===== src/rtl/ppu_requant_pack.sv =====
// Requantizes signed partial sums from the PE array to offset-binary uint8 and
// packs four bytes little-endian per output word, with byte-enables on short tails.
module ppu_requant_pack #(
  parameter int DATA_BITS  = 32,
  parameter int SCALE_BITS = 16,
  parameter int SHIFT_BITS = 5
) (
  input  logic                   clk,
  input  logic                   rst,
  input  logic                   cfg_en,
  input  logic [SCALE_BITS-1:0]  cfg_scale,
  input  logic [SHIFT_BITS-1:0]  cfg_shift,
  input  logic [7:0]             cfg_zero_point,
  input  logic                   cfg_relu,
  output logic                   cfg_busy,
  input  logic [DATA_BITS-1:0]   psum_in,
  input  logic                   psum_valid,
  input  logic                   psum_last,
  output logic                   psum_ready,
  output logic [DATA_BITS-1:0]   out_data,
  output logic [DATA_BITS/8-1:0] out_byte_en,
  output logic                   out_valid,
  input  logic                   out_ready
);
  localparam int LANES  = DATA_BITS / 8;
  localparam int CNT_W  = $clog2(LANES);
  localparam int PROD_W = DATA_BITS + SCALE_BITS;
  localparam logic signed [PROD_W-1:0] SAT_MAX = PROD_W'(127);
  localparam logic signed [PROD_W-1:0] SAT_MIN = PROD_W'(-128);

  // Round half up: bias by half an LSB of the result before the arithmetic shift.
  function automatic logic signed [PROD_W-1:0] round_shift(
    input logic signed [PROD_W-1:0] x,
    input logic [SHIFT_BITS-1:0]    sh
  );
    logic signed [PROD_W-1:0] bias;
    if (sh == '0) return x;
    bias = {{(PROD_W-1){1'b0}}, 1'b1} << (sh - 1'b1);
    return (x + bias) >>> sh;
  endfunction

  function automatic logic [7:0] sat_u8(input logic signed [PROD_W-1:0] v);
    logic [7:0] s;
    if (v > SAT_MAX)      s = 8'h7F;
    else if (v < SAT_MIN) s = 8'h80;
    else                  s = v[7:0];
    return s ^ 8'h80;
  endfunction

  function automatic logic [7:0] requant(
    input logic signed [PROD_W-1:0] prod,
    input logic [SHIFT_BITS-1:0]    sh,
    input logic signed [7:0]        zp,
    input logic                     relu
  );
    logic signed [PROD_W-1:0] v;
    v = round_shift(prod, sh) + $signed({{(PROD_W-8){zp[7]}}, zp});
    if (relu && v[PROD_W-1]) v = '0;
    return sat_u8(v);
  endfunction

  logic signed [SCALE_BITS-1:0] scale_r;
  logic [SHIFT_BITS-1:0]        shift_r;
  logic signed [7:0]            zp_r;
  logic                         relu_r;

  logic                         stall;
  logic signed [PROD_W-1:0]     psum_ext, scale_ext, prod_d;

  logic                         vld_p1, last_p1;
  logic signed [PROD_W-1:0]     prod_p1;
  logic                         vld_p2, last_p2;
  logic [7:0]                   byte_p2;

  logic [CNT_W-1:0]             cnt;
  logic [DATA_BITS-1:0]         pack_buf, pack_nxt;
  logic [LANES-1:0]             be_nxt;
  logic                         word_done;

  assign stall      = out_valid & ~out_ready;
  assign psum_ready = ~stall;
  assign cfg_busy   = vld_p1 | vld_p2 | (cnt != '0) | out_valid;

  assign psum_ext  = {{SCALE_BITS{psum_in[DATA_BITS-1]}}, psum_in};
  assign scale_ext = {{DATA_BITS{scale_r[SCALE_BITS-1]}}, scale_r};
  assign prod_d    = psum_ext * scale_ext;

  always_ff @(posedge clk or negedge rst) begin
    if (!rst) begin
      scale_r <= '0;
      shift_r <= '0;
      zp_r    <= '0;
      relu_r  <= 1'b0;
    end else if (cfg_en && !cfg_busy) begin
      scale_r <= cfg_scale;
      shift_r <= cfg_shift;
      zp_r    <= cfg_zero_point;
      relu_r  <= cfg_relu;
    end
  end

  // Stage p1: multiply by scale
  always_ff @(posedge clk or negedge rst) begin
    if (!rst) begin
      vld_p1  <= 1'b0;
      last_p1 <= 1'b0;
      prod_p1 <= '0;
    end else if (!stall) begin
      vld_p1  <= psum_valid;
      last_p1 <= psum_last;
      prod_p1 <= prod_d;
    end
  end

  // Stage p2: round, shift, zero point, relu, saturate, offset-binary
  always_ff @(posedge clk or negedge rst) begin
    if (!rst) begin
      vld_p2  <= 1'b0;
      last_p2 <= 1'b0;
      byte_p2 <= '0;
    end else if (!stall) begin
      vld_p2  <= vld_p1;
      last_p2 <= last_p1;
      byte_p2 <= requant(prod_p1, shift_r, zp_r, relu_r);
    end
  end

  always_comb begin
    pack_nxt = pack_buf;
    pack_nxt[{cnt, 3'b000} +: 8] = byte_p2;
    be_nxt = '0;
    for (int i = 0; i < LANES; i++) be_nxt[i] = (i <= int'(cnt));
    word_done = last_p2 || (cnt == CNT_W'(LANES - 1));
  end

  // Packer: when not stalled, out_valid is either clear or being accepted,
  // so its next value is simply whether a word completes this edge.
  always_ff @(posedge clk or negedge rst) begin
    if (!rst) begin
      cnt         <= '0;
      pack_buf    <= '0;
      out_data    <= '0;
      out_byte_en <= '0;
      out_valid   <= 1'b0;
    end else if (!stall) begin
      out_valid <= vld_p2 & word_done;
      if (vld_p2) begin
        if (word_done) begin
          out_data    <= pack_nxt;
          out_byte_en <= be_nxt;
          pack_buf    <= '0;
          cnt         <= '0;
        end else begin
          pack_buf <= pack_nxt;
          cnt      <= cnt + 1'b1;
        end
      end
    end
  end

endmodule


===== config.mk =====
export PLATFORM = asap7
export DESIGN_NAME = ppu_requant_pack
export DESIGN_NICKNAME = d
export VERILOG_FILES = /design/src/rtl/ppu_requant_pack.sv
export SDC_FILE = /design/constraint.sdc
export NUM_CORES = 2
export LEC_CHECK = 0
export ABC_AREA = 1
export BUFFER_PORTS_ARGS = -buffer_cell BUFx3_ASAP7_75t_R
export CAP_MARGIN = 30
export CORE_ASPECT_RATIO = 1.5
export CORE_UTILIZATION = 65
export CORNER = TC
export DETAILED_ROUTE_END_ITERATION = 16
export GPL_TIMING_DRIVEN = 0
export MAX_ROUTING_LAYER = M5
export PLACE_DENSITY = 0.89
export SLEW_MARGIN = 15
export SYNTH_ARGS = -nofsm -noshare
export SYNTH_HDL_FRONTEND = slang
export SYNTH_SLANG_ARGS = --single-unit
export TNS_END_PERCENT = 20

===== constraint.sdc =====
# times in ps, capacitances in fF
create_clock -name clk -period 1255 [get_ports clk]
set_input_delay 125.5 -clock clk [delete_from_list [all_inputs] [get_ports clk]]
set_output_delay 125.5 -clock clk [all_outputs]
set_load 2 [all_outputs]

# Word-level counts from Yosys, hierarchy flattened

Index checks and enable logic that the tools add are counted.

Word-level logic and storage cells: 60
Output and inout bits: 39
Input port bits: 68
Memories: 0
Memory bits (writable): 0
ROM bits: 0
Register bits after elaboration: 161
Bits in latches: 0

Equality and inequality tests: 1
$mul: 1
$add $sub $neg: 5
$lt $le $gt $ge: 5
Divide/modulo/power cells: 0
Reductions and logical operators: 8
Shifts and indexed selects: 4
Bitwise gates (word level): 8
Mux-type cells: 13

Operator list:

| kind                                                           | number |
|---|---|
| 2-to-1 mux 48 bit                                              | 5 |
| adder 48 bit                                                   | 1 |
| adder 48 x 8 -> 48 bit                                         | 1 |
| > comparator 48 x 8 -> 1 bit (second input constant)           | 1 |
| < comparator 48 x 8 -> 1 bit (second input constant)           | 1 |
| multiplier 32 x 16 -> 48 bit                                   | 1 |
| << shifter 1 x 5 -> 48 bit (first input constant)              | 1 |
| >>> shifter 48 x 5 -> 48 bit                                   | 1 |
| bitwise mux 32 bit                                             | 1 |
| 2-to-1 mux 32 bit                                              | 1 |
| variable shift 8 x 7 -> 32 bit (first input constant)          | 1 |
| indexed part select 8 x 7 -> 32 bit                            | 1 |
| 2-to-1 mux 8 bit                                               | 3 |
| negator 5 -> 7 bit                                             | 1 |
| logical NOT 5 bit                                              | 1 |
| subtractor 5 x 1 -> 5 bit (second input constant)              | 1 |
| less-or-equal comparator 2 bit (first input constant)          | 2 |
| NOT 1 bit                                                      | 3 |
| OR 1 bit                                                       | 3 |
| AND reduction 3 bit                                            | 1 |
| adder 2 x 1 -> 2 bit (second input constant)                   | 1 |
| AND 1 bit                                                      | 2 |
| equality test 2 bit (second input constant)                    | 1 |
| less-or-equal comparator 1 x 2 -> 1 bit (first input constant) | 1 |
| other kinds (7)                                                | 9 |

# Depth between registers and ports, before layout

Word-level depth: 15
Gate-level depth with buffers: 44
Mapped depth without buffers: 42

# Least setup slack after synthesis

No wires, ideal clock.

Path type: input port to flip-flop
From: input port psum_in[8]
To: register prod_p1[47]
Data required time: 1228.2 ps
Setup time: 26.8 ps
Setup slack: 236.5 ps
Path buffers: 1
Cell stages on the path: 31
Arrival: 991.7 ps
Path through: INVx1 BUFx2 NOR2x1 FAx1 INVx1 FAx1 FAx1 FAx1 INVx1 FAx1 INVx1 FAx1 XOR2x2 AND2x2 AO221x1 AOI21x1 INVx1 AO21x1 AOI21x1 OAI21x1 AOI21x1 OAI21x1 NAND2x1 AOI21x1 AOI21x1 OAI21x1 AOI21x1 OAI21x1 AO21x1 XOR2x2 OAI21x1

Word-level cells in the longest chain between the ends: 1

Ends and longest elaborated chain:

| element                      | RTL line | text |
|---|---|---|
| start, declared              | 16       | `input logic [DATA_BITS-1:0] psum_in,` |
| multiplier 32 x 16 -> 48 bit | 86       | `assign prod_d = psum_ext * scale_ext;` |
| end signal, assigned         | 111      | `prod_p1 <= prod_d;` |
| end, declared                | 71       | `logic signed [PROD_W-1:0] prod_p1;` |

No other way between the ends.
A chain may end at the register's enable or synchronous reset.

# Worst setup path in the final report

From: register shift_r[3]
To: register byte_p2[6]

Word-level cells in the longest chain between the ends: 14
Elaborated cells on any way between the ends: 18
Classes of those cells: 3 x add/sub; 2 x order compare; 2 x shift; 9 x mux; 2 x reduce/logical

Ends and longest elaborated chain:

| element                      | RTL line | text |
|---|---|---|
| start, declared              | 63       | `logic [SHIFT_BITS-1:0] shift_r;` |
| start signal, assigned       | 96       | `shift_r <= cfg_shift;` |
| subtractor 5 x 1 -> 5 bit    | 38       | `bias = {{(PROD_W-1){1'b0}}, 1'b1} << (sh - 1'b1);` |
| << shifter 1 x 5 -> 48 bit   | 38       |  |
| adder 48 bit                 | 39       | `return (x + bias) >>> sh;` |
| >>> shifter 48 x 5 -> 48 bit | 39       |  |
| 2-to-1 mux 48 bit *          | 38       |  |
| 2-to-1 mux 48 bit *          | 121      | `end else if (!stall) begin` |
| adder 48 x 8 -> 48 bit *     | 57       | `v = round_shift(prod, sh) + $signed({{(PROD_W-8){zp[7]}}, zp});` |
| logical AND 1 bit            | 58       | `if (relu && v[PROD_W-1]) v = '0;` |
| 2-to-1 mux 48 bit *          | 58       |  |
| 2-to-1 mux 48 bit *          | 121      |  |
| < comparator 48 x 8 -> 1 bit | 45       | `else if (v < SAT_MIN) s = 8'h80;` |
| 2-to-1 mux 8 bit             | 45       |  |
| 2-to-1 mux 8 bit *           | 44       | `if (v > SAT_MAX) s = 8'h7F;` |
| 2-to-1 mux 8 bit *           | 121      |  |
| end signal, assigned         | 124      | `byte_p2 <= requant(prod_p1, shift_r, zp_r, relu_r);` |
| end, declared                | 73       | `logic [7:0] byte_p2;` |

Mark *: on every way between the ends. The rest lies on a longest branch, timed or not. The select of a mux whose other input is x is not followed.

==> flow_metrics.tcl <==
set metrics [dict create \
    status "finished, final reports clean" \
    crit_required_ps 1314 \
    crit_buf_inv 6 \
    vias 50400 \
    cp_slowest_stage_delay_ps 61 \
    postSynth.topFlopCell "DFFASRHQNx1" \
    grt.overflow.total 0 \
    grt_pass1_wl_um 26200 \
    ys_seq_area_frac 0.0955 \
    cp-start-kind "flop" \
    wl_per_cell_um 2.59 \
    yosysTopAreaCell "FAx1" \
    fmax_mhz 843 \
    groute.usage.overall 0.244 \
    rsz0062_at_grt "false" \
    die_h_um 40.4 \
    slew_headroom 0.447 \
    antenna_cells 0 \
    cts_resized 0 \
    initial_core_util 0.657 \
    antenna_left 0 \
    cts_root_buf "BUFx8" \
    synth_seq_cells 161 \
    dr.pass1.iters 7 \
    clockBufferDepth 2 \
    synth_async_sr_flop_share 1.00 \
    finalCritPeriodShare 0.945 \
    die_area_um2 1120 \
    synthCells 5941 \
    synth_area_per_cell_um2 0.108 \
    cts_htree_levels 4 \
    postCtsSetupBuffers 0 \
    drt-total-wl_um 17000 \
    row_count 141 \
    dp_hpwl_um 15100 \
    worst-slew-pin-transition_ps 177 \
    crit_family "simple AND/OR/NAND/NOR gates" \
    viasPerCell 7.65 \
    num_io_pins 107 \
    gp_congestion 0.800 \
    min_path_type "in -> async" \
    core_area_um2 972 \
    slew_violations 0 \
    cts.sinks 161 \
    grt_max_degree 62 \
    cp_slowest_cell "DFFASRHQNx1" \
    finalClockSkew_ps 30.7 \
    maxCapViolCount 0 \
    clkTransAtPathRegs_ps 17 \
    first_global_vias 48500 \
    synth_top_area_share 0.146 \
    netlist_area_um2 639 \
    layout-drive-gt1-share 0.166 \
    first_iter_violations 968 \
    regArea_um2 61.0 \
    fillers 4666 \
    die_w_um 27.6 \
    final_nets 6752 \
    timing.final.hold_violations 0 \
    route.detailed.drc 0 \
    min_period_ps 1187 \
    crit_fanout 10 \
    finalSetupViolCount 0 \
    end_kind "flop" \
    cp.arrival_ps 1245 \
    synth_top_cells_by_area "FAx1 (15%), NOR2x1 (14%), OAI21x1 (10%)" \
    clk_latency_ps 104 \
    crit_type "reg -> reg" \
    area_delta_synth_final_pct 5.78 \
    hold_buffers 0 \
    timing.setup.tns_ps 0 \
    cts_tree "done" \
    port-buffer-count 104 \
    cts_inserted_buffers 17 \
    yosys_warnings 1 \
    multiInputGateArea_um2 502 \
    synth_cell_types 47 \
]
[layer usage]
layer / global-route usage / up-vias / wire, um
M2: 0.320 / 27700 / 4030
M7: - / - / 0
M3: 0.452 / 4152 / 9720
M4: 0.0310 / 790 / 1750
M1: - / 17700 / -
M6: - / 0 / 0
M5: 0.0985 / 0 / 1550
[cell usage after synthesis (14+ instances only)]
library cell  instances
INVx1              1228
NOR2x1             1014
OAI21x1             574
AOI21x1             548
FAx1                458
NAND2x1             458
AO21x1              286
XOR2x2              279
AND2x2              213
BUFx2               188
DFFASRHQNx1         161
NAND3x1             113
AND3x1               66
NOR3x1               51
OA21x2               48
AO22x1               27
BUFx3                25
BUFx5                25
XNOR2x2              25
BUFx4                15
NAND2x2              15
OR3x1                14
[path summary, 6_finish.rpt]
path                                 from             end  slack [ps]  cells after the start
max                            shift_r[3]      byte_p2[6]          68                     39
min                                   rst         zp_r[7]          31                      1
max reg2reg                    shift_r[3]      byte_p2[6]          68                     39
min reg2reg                out_byte_en[0]  out_byte_en[0]          55                      1
max in group asynchronous             rst  out_byte_en[0]        1096                      2
min in group clk             cfg_shift[1]      shift_r[1]          38                      2
[stage by stage]
stage	cell area (um2)	hold slack, ps	cells	utilization	setup WS, ps
after CTS	676	28.5	6592	0.695	94.2
after global placement	666	55.9	6558	0.684	121
after global routing	676	32.6	6592	0.695	49.1
after floorplan	646	53.9	6101	-	237
final	676	31.5	6592	0.695	68.4
after detailed placement	666	55.7	6560	0.685	110
[logic make-up (layout without fill, tap and decap cells)]
kind of cell    count (synthesis)  after routing  share of synthesized area
compound gates               1519           1519                      0.266
other cells                     1            161                  0.0000684
buf+inv                      1502           1640                      0.119
simple gates                 1988           1988                      0.296
xor+xnor                      304            304                     0.0763
fa+ha+maj                     466            466                      0.148
flops                         161            161                     0.0955
[flip-flops by register name, indices dropped and copies added (netlist names)]
signal and count:
prod_p1 48, pack_buf 32, out_data 32, out_valid 1, shift_r 5, out_byte_en 4, zp_r 8, relu_r 1
vld_p2 1, vld_p1 1, last_p1 1, last_p2 1, byte_p2 8, scale_r 16, cnt 2
[final cells by class]
cell class,instances,share of cell area
Multi-Input combinational cell,4277,0.743
Sequential cell,161,0.0903
Inverter,1243,0.0809
Buffer,259,0.0316
Tap cell,353,0.0152
Timing Repair Buffer,106,0.0148
Tie cell,161,0.0104
Clock buffer,17,0.00785
Clock inverter,15,0.00636
[placed cells by master, fill, tap and decap left out, drive strengths merged]
| cell | instances |
|---|---|
| OR2 | 6 |
| OA21 | 48 |
| TIEHI | 161 |
| OR5 | 1 |
| AO32 | 9 |
| AOI221 | 6 |
| CKINVDC | 11 |
| OA211 | 7 |
| NOR3 | 52 |
| AOI22 | 1 |
| OR3 | 14 |
| AOI211 | 3 |
| AND3 | 66 |
| NAND2 | 473 |
| BUF | 382 |
| INV | 1247 |
| FA | 458 |
| AO31 | 3 |
| AO21 | 286 |
| AND5 | 3 |
| NOR2 | 1026 |
| AO22 | 27 |
| OAI21 | 574 |
| OR4 | 2 |
| AND2 | 219 |
| DFFASRHQN | 161 |
| AND4 | 10 |
| XOR2 | 279 |
| MAJ | 8 |
| AO221 | 6 |
| OAI22 | 1 |
| AOI21 | 548 |
| XNOR2 | 25 |
| NAND3 | 116 |
Power is left out: the tool's default activity adds up to more than one toggle a clock period on the data nets, which glitch-free logic cannot reach.
